File: src/rtl/cov_matrix_assembler_pkg.sv
// ---------------------------------------------------------------------------
// cov_matrix_assembler_pkg
//
// Shared definitions for the covariance-matrix assembler and the
// correlator-sequencing logic that feeds it.
//   N_ANT_DEFAULT : default antenna count (matrix dimension)
//   DW_DEFAULT    : default signed width of one real/imag correlation word
//   tri_count()   : number of words in the upper triangle incl. diagonal
//   state_t       : FSM encoding shared with the correlator sequencer
// ---------------------------------------------------------------------------
package cov_matrix_assembler_pkg;

    localparam int N_ANT_DEFAULT = 8;
    localparam int DW_DEFAULT    = 25;

    // Words in an n x n Hermitian upper triangle, diagonal included.
    function automatic int tri_count(input int n);
        return (n * (n + 1)) / 2;
    endfunction

    typedef enum logic {
        COLLECT = 1'b0,
        EMIT    = 1'b1
    } state_t;

endpackage

File: src/rtl/cov_matrix_assembler_if.sv
// ---------------------------------------------------------------------------
// cov_matrix_assembler_if
//
// Bundles the upstream correlation stream and the downstream matrix stream
// of the assembler.
//   i_valid / i_r / i_c / o_ready        : upstream triangle words
//   o_m_valid / o_m_r / o_m_c / o_m_last : downstream matrix elements
//   i_m_ready                            : downstream acceptance
//   o_busy                               : assembler holds a partial/full matrix
// Modports:
//   slave  : the assembler's view
//   master : the surrounding environment's view
// ---------------------------------------------------------------------------
interface cov_matrix_assembler_if #(
    parameter int DW = cov_matrix_assembler_pkg::DW_DEFAULT
) ();

    logic                 i_valid;
    logic signed [DW-1:0] i_r;
    logic signed [DW-1:0] i_c;
    logic                 o_ready;
    logic                 o_m_valid;
    logic signed [DW-1:0] o_m_r;
    logic signed [DW-1:0] o_m_c;
    logic                 o_m_last;
    logic                 i_m_ready;
    logic                 o_busy;

    modport slave (
        input  i_valid, i_r, i_c, i_m_ready,
        output o_ready, o_m_valid, o_m_r, o_m_c, o_m_last, o_busy
    );

    modport master (
        output i_valid, i_r, i_c, i_m_ready,
        input  o_ready, o_m_valid, o_m_r, o_m_c, o_m_last, o_busy
    );

endinterface

File: src/rtl/cov_matrix_assembler_tri_index.sv
// ---------------------------------------------------------------------------
// cov_tri_index
//
// Combinational mapping from a full-matrix position (row, col) to the
// row-major upper-triangle storage index, plus the conjugate select.
//   row, col : matrix coordinates, each in 0..N_ANT-1
//   idx      : triangle index of (min, max) of the coordinates
//   swap     : high below the diagonal, where the stored word must be
//              conjugated before it is emitted
// ---------------------------------------------------------------------------
module cov_tri_index
    import cov_matrix_assembler_pkg::*;
#(
    parameter int N_ANT = N_ANT_DEFAULT,
    localparam int NT = tri_count(N_ANT),
    localparam int RW = (N_ANT > 1) ? $clog2(N_ANT) : 1,
    localparam int IW = (NT > 1) ? $clog2(NT) : 1
) (
    input  logic [RW-1:0] row,
    input  logic [RW-1:0] col,
    output logic [IW-1:0] idx,
    output logic          swap
);

    int lo;
    int hi;
    int flat;

    // Below the diagonal the element is the mirror of (col, row), so the
    // smaller coordinate always selects the triangle row.
    always_comb begin
        swap = (col < row);
        lo   = swap ? int'(col) : int'(row);
        hi   = swap ? int'(row) : int'(col);
        flat = lo * N_ANT - (lo * (lo - 1)) / 2 + (hi - lo);
        idx  = IW'(flat);
    end

endmodule

File: src/rtl/cov_matrix_assembler.sv
// ---------------------------------------------------------------------------
// cov_matrix_assembler
//
// Collects the upper triangle of an N_ANT x N_ANT Hermitian covariance
// matrix (row-major, diagonal included) and then emits the full matrix
// row-major, conjugating the mirrored lower-triangle elements.
//   i_clk   : clock, rising edge
//   i_reset : asynchronous, active-low reset
//   bus     : cov_matrix_assembler_if.slave (upstream words, downstream
//             matrix elements, o_busy)
// ---------------------------------------------------------------------------
module cov_matrix_assembler
    import cov_matrix_assembler_pkg::*;
#(
    parameter int N_ANT = N_ANT_DEFAULT,
    parameter int DW    = DW_DEFAULT
) (
    input  logic                   i_clk,
    input  logic                   i_reset,
    cov_matrix_assembler_if.slave  bus
);

    localparam int NT = tri_count(N_ANT);
    localparam int RW = (N_ANT > 1) ? $clog2(N_ANT) : 1;
    localparam int IW = (NT > 1) ? $clog2(NT) : 1;

    localparam logic signed [DW-1:0] MIN_VAL = {1'b1, {(DW-1){1'b0}}};
    localparam logic signed [DW-1:0] MAX_VAL = {1'b0, {(DW-1){1'b1}}};

    state_t                state;
    state_t                next_state;
    logic [IW-1:0]         k;
    logic [RW-1:0]         row;
    logic [RW-1:0]         col;
    logic [2*DW-1:0]       tri_mem [NT];

    logic                  out_valid;
    logic                  out_last;
    logic signed [DW-1:0]  out_r;
    logic signed [DW-1:0]  out_c;

    logic                  ready;
    logic                  busy;
    logic                  accept;
    logic                  last_word;
    logic                  out_fire;
    logic                  load;
    logic                  load_last;

    logic [IW-1:0]         rd_idx;
    logic                  rd_swap;
    logic [2*DW-1:0]       rd_entry;
    logic signed [DW-1:0]  rd_r;
    logic signed [DW-1:0]  rd_c;
    logic signed [DW-1:0]  elem_c;

    assign accept    = bus.i_valid & ready;
    assign last_word = (k == IW'(NT - 1));
    assign out_fire  = out_valid & bus.i_m_ready;

    // A new element enters the output register on the first EMIT cycle and
    // after every accepted element except the final one.
    assign load      = (state == EMIT) & (~out_valid | (bus.i_m_ready & ~out_last));
    assign load_last = (row == RW'(N_ANT - 1)) & (col == RW'(N_ANT - 1));

    // FSM state register.
    always_ff @(posedge i_clk or negedge i_reset) begin
        if (!i_reset) begin
            state <= COLLECT;
        end else begin
            state <= next_state;
        end
    end

    // FSM next-state logic.
    always_comb begin
        next_state = state;
        case (state)
            COLLECT: if (accept && last_word) next_state = EMIT;
            EMIT:    if (out_fire && out_last) next_state = COLLECT;
            default: next_state = COLLECT;
        endcase
    end

    // FSM outputs.
    always_comb begin
        ready = 1'b0;
        case (state)
            COLLECT: ready = 1'b1;
            EMIT:    ready = 1'b0;
            default: ready = 1'b0;
        endcase
        busy = (state == EMIT) | (k != '0);
    end

    // Triangle write pointer; wraps to zero on the last word of a matrix.
    always_ff @(posedge i_clk or negedge i_reset) begin
        if (!i_reset) begin
            k <= '0;
        end else if (accept) begin
            k <= last_word ? '0 : k + IW'(1);
        end
    end

    // Triangle storage deliberately has no reset; it is always fully
    // rewritten before anything is read out.
    always_ff @(posedge i_clk) begin
        if (accept) begin
            tri_mem[k] <= {bus.i_r, bus.i_c};
        end
    end

    // (row, col) points at the next element to be loaded, so it is cleared
    // as soon as the final element has been loaded.
    always_ff @(posedge i_clk or negedge i_reset) begin
        if (!i_reset) begin
            row <= '0;
            col <= '0;
        end else if (load) begin
            if (load_last) begin
                row <= '0;
                col <= '0;
            end else if (col == RW'(N_ANT - 1)) begin
                col <= '0;
                row <= row + RW'(1);
            end else begin
                col <= col + RW'(1);
            end
        end
    end

    cov_tri_index #(
        .N_ANT (N_ANT)
    ) u_tri_index (
        .row  (row),
        .col  (col),
        .idx  (rd_idx),
        .swap (rd_swap)
    );

    // Read mux and conjugation; the only negative value without a positive
    // counterpart saturates to the largest positive value.
    always_comb begin
        rd_entry = tri_mem[rd_idx];
        rd_r     = rd_entry[2*DW-1:DW];
        rd_c     = rd_entry[DW-1:0];
        elem_c   = rd_c;
        if (rd_swap) begin
            elem_c = (rd_c == MIN_VAL) ? MAX_VAL : -rd_c;
        end
    end

    // Output register; holds while the downstream stalls.
    always_ff @(posedge i_clk or negedge i_reset) begin
        if (!i_reset) begin
            out_valid <= 1'b0;
            out_last  <= 1'b0;
            out_r     <= '0;
            out_c     <= '0;
        end else if (load) begin
            out_valid <= 1'b1;
            out_last  <= load_last;
            out_r     <= rd_r;
            out_c     <= elem_c;
        end else if (out_fire) begin
            out_valid <= 1'b0;
            out_last  <= 1'b0;
        end
    end

    assign bus.o_ready   = ready;
    assign bus.o_busy    = busy;
    assign bus.o_m_valid = out_valid;
    assign bus.o_m_last  = out_last;
    assign bus.o_m_r     = out_r;
    assign bus.o_m_c     = out_c;

endmodule

File: src/flat_wrapper.sv
// flat-port wrapper written by rule: the top's interface ports become plain ports
module cov_matrix_assembler_flat import cov_matrix_assembler_pkg::*;
#(
    parameter int N_ANT = N_ANT_DEFAULT,
    parameter int DW    = DW_DEFAULT
)
  (i_clk, i_reset, bus_i_valid, bus_i_r, bus_i_c, bus_i_m_ready, bus_o_ready, bus_o_m_valid, bus_o_m_r, bus_o_m_c, bus_o_m_last, bus_o_busy);
  cov_matrix_assembler_if #(.DW(DW)) bus_i ();
  input  logic i_clk;
  input  logic i_reset;
  input wire logic [$bits(bus_i.i_valid)-1:0] bus_i_valid;
  input wire logic [$bits(bus_i.i_r)-1:0] bus_i_r;
  input wire logic [$bits(bus_i.i_c)-1:0] bus_i_c;
  input wire logic [$bits(bus_i.i_m_ready)-1:0] bus_i_m_ready;
  output wire logic [$bits(bus_i.o_ready)-1:0] bus_o_ready;
  output wire logic [$bits(bus_i.o_m_valid)-1:0] bus_o_m_valid;
  output wire logic [$bits(bus_i.o_m_r)-1:0] bus_o_m_r;
  output wire logic [$bits(bus_i.o_m_c)-1:0] bus_o_m_c;
  output wire logic [$bits(bus_i.o_m_last)-1:0] bus_o_m_last;
  output wire logic [$bits(bus_i.o_busy)-1:0] bus_o_busy;
  assign bus_i.i_valid = bus_i_valid;
  assign bus_i.i_r = bus_i_r;
  assign bus_i.i_c = bus_i_c;
  assign bus_i.i_m_ready = bus_i_m_ready;
  assign bus_o_ready = bus_i.o_ready;
  assign bus_o_m_valid = bus_i.o_m_valid;
  assign bus_o_m_r = bus_i.o_m_r;
  assign bus_o_m_c = bus_i.o_m_c;
  assign bus_o_m_last = bus_i.o_m_last;
  assign bus_o_busy = bus_i.o_busy;
  cov_matrix_assembler #(.N_ANT(N_ANT), .DW(DW)) u_core (.i_clk(i_clk), .i_reset(i_reset), .bus(bus_i));
endmodule
File: config.mk
export PLATFORM = asap7
export DESIGN_NAME = cov_matrix_assembler_flat
export DESIGN_NICKNAME = d
export VERILOG_FILES = /design/src/rtl/cov_matrix_assembler_pkg.sv /design/src/rtl/cov_matrix_assembler_if.sv /design/src/rtl/cov_matrix_assembler_tri_index.sv /design/src/rtl/cov_matrix_assembler.sv /design/src/flat_wrapper.sv
export SDC_FILE = /design/constraint.sdc
export NUM_CORES = 2
export LEC_CHECK = 0
export BUFFER_PORTS_ARGS = -buffer_cell BUFx4_ASAP7_75t_R
export CAP_MARGIN = 20
export CORE_UTILIZATION = 35
export CORNER = BC
export DETAILED_ROUTE_END_ITERATION = 10
export GPL_TIMING_DRIVEN = 0
export SETUP_SLACK_MARGIN = 15.0
export SLEW_MARGIN = 20
export SYNTH_ARGS = -nofsm -noshare
export SYNTH_HDL_FRONTEND = slang
export SYNTH_SLANG_ARGS = --single-unit
File: constraint.sdc
# times in ps, capacitances in fF
create_clock -name i_clk -period 748 [get_ports i_clk]
set_input_delay 37.4 -clock i_clk [delete_from_list [all_inputs] [get_ports i_clk]]
set_output_delay 37.4 -clock i_clk [all_outputs]
set_load 1 [all_outputs]
* After elaboration in Yosys (flattened, before gate mapping)
Memories as Yosys holds them, arrays and structs flattened. Cells that the tools add are included.
Storage, ports and cells: flip-flop bits (word level) 65, bits in writable memories 1800, input bits 54, output and inout bits 54, word-level logic and storage cells 59, memories 1
Operators by class: add/sub/neg operators 9, multiply operators 1, order comparisons 1, equal/unequal tests 4, multiplexer cells 18, bitwise gates (word level) 11, reductions and logical operators 6
Memories:
- u_core.tri_mem | words 36, bits a word 50, read ports 1, clocked after Yosys merged registers in 0, wr ports 1, RTL line cov_matrix_assembler.sv:35 | logic [2*DW-1:0] tri_mem [NT];
Operator list (number):
- $mux W25 | 2
- $eq A25 B25 Y1 const B | 1
- $neg A25 Y25 | 1
- $mux W3 | 6
- $mul A4 B4 Y8 | 1
- $mux W1 | 7
- $add A3 B1 Y3 const B | 2
- $add A6 B1 Y6 | 1
- $add A6 B1 Y6 const B | 1
- $add A6 B4 Y6 | 1
- $and A1 B1 Y1 | 6
- $eq A3 B3 Y1 const B | 2
- $eq A6 B6 Y1 const B | 1
- $mux W6 | 1
- $reduce_bool A6 Y1 | 1
- $sub A6 B6 Y6 | 1
- $pmux W1 S2 | 2
- $reduce_bool A2 Y1 | 2
- $sub A3 B1 Y4 const B | 1
- $sub A3 B3 Y4 | 1
- $lt A3 B3 Y1 | 1
- $not A1 Y1 | 3
- $logic_and A1 B1 Y1 | 2
- $or A1 B1 Y1 | 2
- $reduce_and A2 Y1 | 1

* Logic depth before layout (Yosys ltp)
An unclocked memory read counts as a cell.
depth in word-level cells 12, depth in mapped cells 26, mapped depth without buffers 20

* Hierarchy
A second synthesis with hierarchy kept.
Second synthesis, totals: cells, all modules 9937, area, all modules 1257.715 um^2
By module, submodules not included:
- cov_matrix_assembler | times used 1, cells an instance 9876, area an instance 1251.285 um^2, sequential area each 549.520 um^2
- cov_tri_index | times used 1, cells an instance 61, area an instance 6.430 um^2, sequential area each 0.000 um^2

* Worst setup path before layout
No wires, ideal clock.
path type reg-to-reg, from register u_core.col[1], to register u_core.out_c[12] (netlist: u_core.bus.o_m_c[12]), library setup time 15.5 ps, arrival 602.4 ps, required time 732.5 ps, path slack 130.1 ps, stages on the path, launching flop included 26, period minus slack after synthesis 617.9 ps, cells stage by stage DFFASRHQNx1 -> INVx1 -> NAND2x1 -> OAI21x1 -> OAI21x1 -> AND3x1 -> AO21x1 -> XNOR2x2 -> FAx1 -> BUFx2 -> INVx1 -> BUFx2 -> BUFx2 -> BUFx2 -> NAND2x1 -> AO21x1 -> OA211x2 -> OA211x2 -> OR5x1 -> OA21x2 -> OR4x1 -> OR5x1 -> OR2x2 -> OA21x2 -> BUFx6f -> AOI22x1
Between the ends: longest elaborated chain between the ends 12, elaborated cells between the ends (all ways) 15, those cells by class 6 x add/sub; 1 x mul; 1 x order compare; 1 x eq/ne; 4 x mux; 1 x bitwise; 1 x memory
Ends and longest elaborated chain:
- start, declared | RTL line cov_matrix_assembler.sv:34 | logic [RW-1:0] col;
- start signal, assigned | RTL line cov_matrix_assembler.sv:127 | col <= col + RW'(1);
- $lt A3 B3 Y1 | RTL line cov_matrix_assembler_tri_index.sv:32 | swap = (col < row);
- $mux W3 | RTL line cov_matrix_assembler_tri_index.sv:33 | lo = swap ? int'(col) : int'(row);
- $sub A3 B1 Y4 | RTL line cov_matrix_assembler_tri_index.sv:35 | flat = lo * N_ANT - (lo * (lo - 1)) / 2 + (hi - lo);
- $mul A4 B4 Y8 | RTL line cov_matrix_assembler_tri_index.sv:35
- $and A1 B1 Y1 (no source line)
- $add A6 B1 Y6 (no source line)
- $sub A6 B6 Y6 | RTL line cov_matrix_assembler_tri_index.sv:35
- $add A6 B4 Y6 | RTL line cov_matrix_assembler_tri_index.sv:35
- $mem_v2 Z36 W50
- $neg A25 Y25 / $eq A25 B25 Y1 (equally long branches) | RTL line cov_matrix_assembler.sv:149 | elem_c = (rd_c == MIN_VAL) ? MAX_VAL : -rd_c;
- $mux W25 | RTL line cov_matrix_assembler.sv:149
- $mux W25 * | RTL line cov_matrix_assembler.sv:148 | if (rd_swap) begin
- end signal, assigned | RTL line cov_matrix_assembler.sv:164 | out_c <= elem_c;
- end, declared | RTL line cov_matrix_assembler.sv:40 | logic signed [DW-1:0] out_c;
Mark *: on every way between the ends. The rest lies on a longest branch, timed or not. A chain may end at the register's enable or synchronous reset.

* Worst setup path in the final report
from register u_core.col[0], to register u_core.out_r[15] (netlist: u_core.bus.o_m_r[15])
Between the ends: longest elaborated chain between the ends 9, elaborated cells between the ends (all ways) 11, those cells by class 5 x add/sub; 1 x mul; 1 x order compare; 2 x mux; 1 x bitwise; 1 x memory
Ends and longest elaborated chain:
- $lt A3 B3 Y1 | RTL line cov_matrix_assembler_tri_index.sv:32
- $mux W3 | RTL line cov_matrix_assembler_tri_index.sv:33
- $sub A3 B1 Y4 | RTL line cov_matrix_assembler_tri_index.sv:35
- $mul A4 B4 Y8 | RTL line cov_matrix_assembler_tri_index.sv:35
- $and A1 B1 Y1 (no source line)
- $add A6 B1 Y6 (no source line)
- $sub A6 B6 Y6 | RTL line cov_matrix_assembler_tri_index.sv:35
- $add A6 B4 Y6 * | RTL line cov_matrix_assembler_tri_index.sv:35
- $mem_v2 Z36 W50 *
- end signal, assigned | RTL line cov_matrix_assembler.sv:163 | out_r <= rd_r;
- end, declared | RTL line cov_matrix_assembler.sv:39 | logic signed [DW-1:0] out_r;
Marked as above.

==> impl_metrics.tcl <==
set metrics [dict create \
    r2r_setup_slack_ps 2 \
    dpl.hpwl_um 37800 \
    yosys-top-cells-count "AO21x1 (2,591), NOR2x1 (1,817), DFFHQNx1 (1,800), BUFx2 (1,029), NAND2x1 (527)" \
    worst_ep_arrival_time_ps 822 \
    synthToLayoutAreaGrowth_pct 8.00 \
    die_x_um 62.7 \
    io_pins 108 \
    cts_tree "done" \
    synth_seq_area_share 0.426 \
    slew_viol_final 0 \
    instances_no_fill 11342 \
    wl_m2_um 17400 \
    drv_cap 0 \
    max_slew_margin 0.564 \
    post-route-util 0.380 \
    min_to "u_core.tri_mem[5][48]$_DFFE_PP_" \
    wire_per_inst_um 4.83 \
    fin_crit_ps 746 \
    register_area_um2 550 \
    dp_cells 10923 \
    firstDrtPassIters 6 \
    synth-xor-area-share 0.00449 \
    postLayoutSetupSlackWorst_ps 2.14 \
    grt_pass1_wl_um 70700 \
    netlist_area_um2 1290 \
    die_y_um 62.7 \
    yosysMostFrequentCell "AO21x1" \
    finalCritPeriodShare 0.997 \
    totalWireLength_um 54800 \
    yosysTopAreaCellShare 0.407 \
    synth-adder-area-share 0.000158 \
    regToRegEndpoint "u_core.bus.o_m_r[15]$_DFFE_PN0P_" \
    overflow 0 \
    r2r_cells 23 \
    synth_area_leaders "DFFHQNx1 (41%), AO21x1 (18%), NOR2x1 (12%)" \
    synth-compound-area-share 0.260 \
    hold_viol 0 \
    dr_wl_m3_um 24700 \
    ys.flop_type "DFFHQNx1" \
    setup_violations 0 \
    rows 224 \
    synth_comb_area_leader "compound AO/OA/AOI/OAI gates" \
    critPathRequiredTime_ps 824 \
    rsz0062_at_grt "true" \
    fin_hold_ws_ps 17.6 \
    syn_area_per_cell_um2 0.127 \
    synth_cells 10128 \
    hold_depth 4 \
    cts_sinks 1865 \
    grt_start_max_net_pins 43 \
    ys_warn_count 1 \
    die_area_um2 3930 \
    yosys_register_bits 1865 \
    min_from "bus_i_r[23]" \
    place_ws_ps -116 \
    async_flop_share 0.0349 \
    start_util 0.352 \
    viasPerCell 9.55 \
    cp-end-kind "flip-flop" \
    wl_m4_um 9310 \
    synth_cell_types 47 \
    root_buffer "BUFx16f" \
    fmax_mhz 1340 \
    cts.clk_slew.worst_paths_ps 16 \
    tightest_slew_ps 140 \
    drive_above_1_share 0.245 \
    outcome "complete, no violations" \
    grt.total_usage 0.159 \
    nets 10653 \
    crit_path_start_kind "flip-flop" \
    grt_pass1_vias 87502 \
    io_buffer_count 57 \
    clock_skew_ps 14.5 \
    fillers 17073 \
    cp_max_fo 10 \
    multiInputGateArea_um2 652 \
    gp_congestion 0.692 \
    antennaDiodeCount 0 \
    reg2reg_from "u_core.col[0]$_DFFE_PN0P_" \
    coreArea_um2 3670 \
    vias 108262 \
    numCtsBuffers 94 \
    hold_path.class "input port to flip-flop" \
    clock_latency_ps 96 \
    yosysTopAreaCell "DFFHQNx1" \
    ant_nets 0 \
    cts.path.max_buffers 3 \
    drc 0 \
    yosys.area_share.simple 0.241 \
    worstSetupPathType "flip-flop to flip-flop" \
    drt_iter0_markers 2771 \
    htreeDepth 3 \
]
==> placed cells by master (no fill, tap or decap), types with 22 or more instances in the layout <==
cell	instances
DFFASRHQNx1	65
TIEHIx1	65
OA21x2	216
AO21x1	2591
BUFx3	97
BUFx4f	39
INVx1	202
AND5x1	22
NOR2x1	1817
AO22x1	25
OAI21x1	61
NAND2x1	527
XNOR2x2	30
AO211x2	67
AND3x1	453
OA211x2	293
BUFx2	1194
OR5x1	51
AO221x1	39
OR3x1	200
BUFx4	57
AOI21x1	38
AND2x2	356
DFFHQNx1	1800
AOI22x1	24
OR2x2	59
BUFx24	106
==> cell type report <==
cell class | count | area share
sequential | 1865 | 0.394
buffer | 1071 | 0.0589
clock inverter | 25 | 0.00155
timing repair buffer | 310 | 0.0177
inverter | 206 | 0.00653
tap | 674 | 0.0141
multi-input combinational | 6985 | 0.468
clock buffer | 141 | 0.0367
tie | 65 | 0.00204
==> layer usage <==
layer | global-route usage | share of wire | vias up
M1 | - | - | 35017
M6 | 0.00242 | 0.0026 | 17
M2 | 0.334 | 0.32 | 60099
M5 | 0.0563 | 0.057 | 95
M7 | 0.000751 | 0.00077 | -
M4 | 0.0811 | 0.17 | 1519
M3 | 0.307 | 0.45 | 11515
==> stage by stage <==
stage          cell area [µm²]  TNS (ps)
2_1_floorplan             1290         0
3_3_place_gp              1320     -3689
3_5_place_dp              1320     -3683
4_1_cts                   1390         0
5_1_grt                   1390         0
6_report                  1390         0
==> worst max-delay path, cell delays in order, from the launching register on <==
cell         delay (ps)
DFFASRHQNx1          47
BUFx4f               21
AND2x2               20
OAI21x1              10
OAI21x1              13
AND3x1               19
AO21x1               13
XNOR2x2              28
FAx1                 87
BUFx3                32
INVx3                11
BUFx6f               19
BUFx12f              23
BUFx3                25
BUFx3                27
BUFx3                28
BUFx3                30
BUFx4f               35
BUFx3                32
BUFx2                33
BUFx2                36
OA211x2              27
OR3x1                29
OAI21x1               8
==> sequential cells by signal, summed over array words and instances (netlist names) <==
| register | count |
|---|---|
| u_core.bus.o_m_c | 25 |
| u_core.col | 3 |
| u_core.tri_mem | 1800 |
| u_core.k | 6 |
| u_core.row | 3 |
| u_core.bus.o_m_last | 1 |
| u_core.state | 1 |
| u_core.bus.o_m_r | 25 |
| u_core.bus.o_m_valid | 1 |
==> worst max-delay path by stage <==
stage | startpoint | slack (ps) | endpoint | depth (start not counted)
after floorplan | u_core.col[1]$_DFFE_PN0P_ | 130 | u_core.bus.o_m_c[12]$_DFFE_PN0P_ | 25
after detailed placement | u_core.col[1]$_DFFE_PN0P_ | -116 | u_core.bus.o_m_r[17]$_DFFE_PN0P_ | 24
after global placement | u_core.col[1]$_DFFE_PN0P_ | -117 | u_core.bus.o_m_r[17]$_DFFE_PN0P_ | 24
after CTS | u_core.col[1]$_DFFE_PN0P_ | 16 | u_core.bus.o_m_c[1]$_DFFE_PN0P_ | 25
after global routing | u_core.col[1]$_DFFE_PN0P_ | 13 | u_core.bus.o_m_c[5]$_DFFE_PN0P_ | 24
final | u_core.col[0]$_DFFE_PN0P_ | 2 | u_core.bus.o_m_r[15]$_DFFE_PN0P_ | 23
==> kinds of logic (layout without fill, tap and decap cells) <==
kind of cell,after synthesis,after routing
and+or+nand+nor,3521,3521
AOI/OAI and AO/OA,3427,3427
DFF,1865,1865
buffers and inverters,1277,1753
xor gates and xnor gates,36,36
adders and majority gates,1,1
other,1,65
==> timing repair <==
item                                     CTS  global route
pin swaps                                 12             9
endpoints found under the setup margin    50            27
hold endpoints to repair                1618             0
hold buffers                             234             0
setup buffers                              9            10
Power is left out: the tool's default activity adds up to more than one toggle a clock period on the data nets, which glitch-free logic cannot reach.
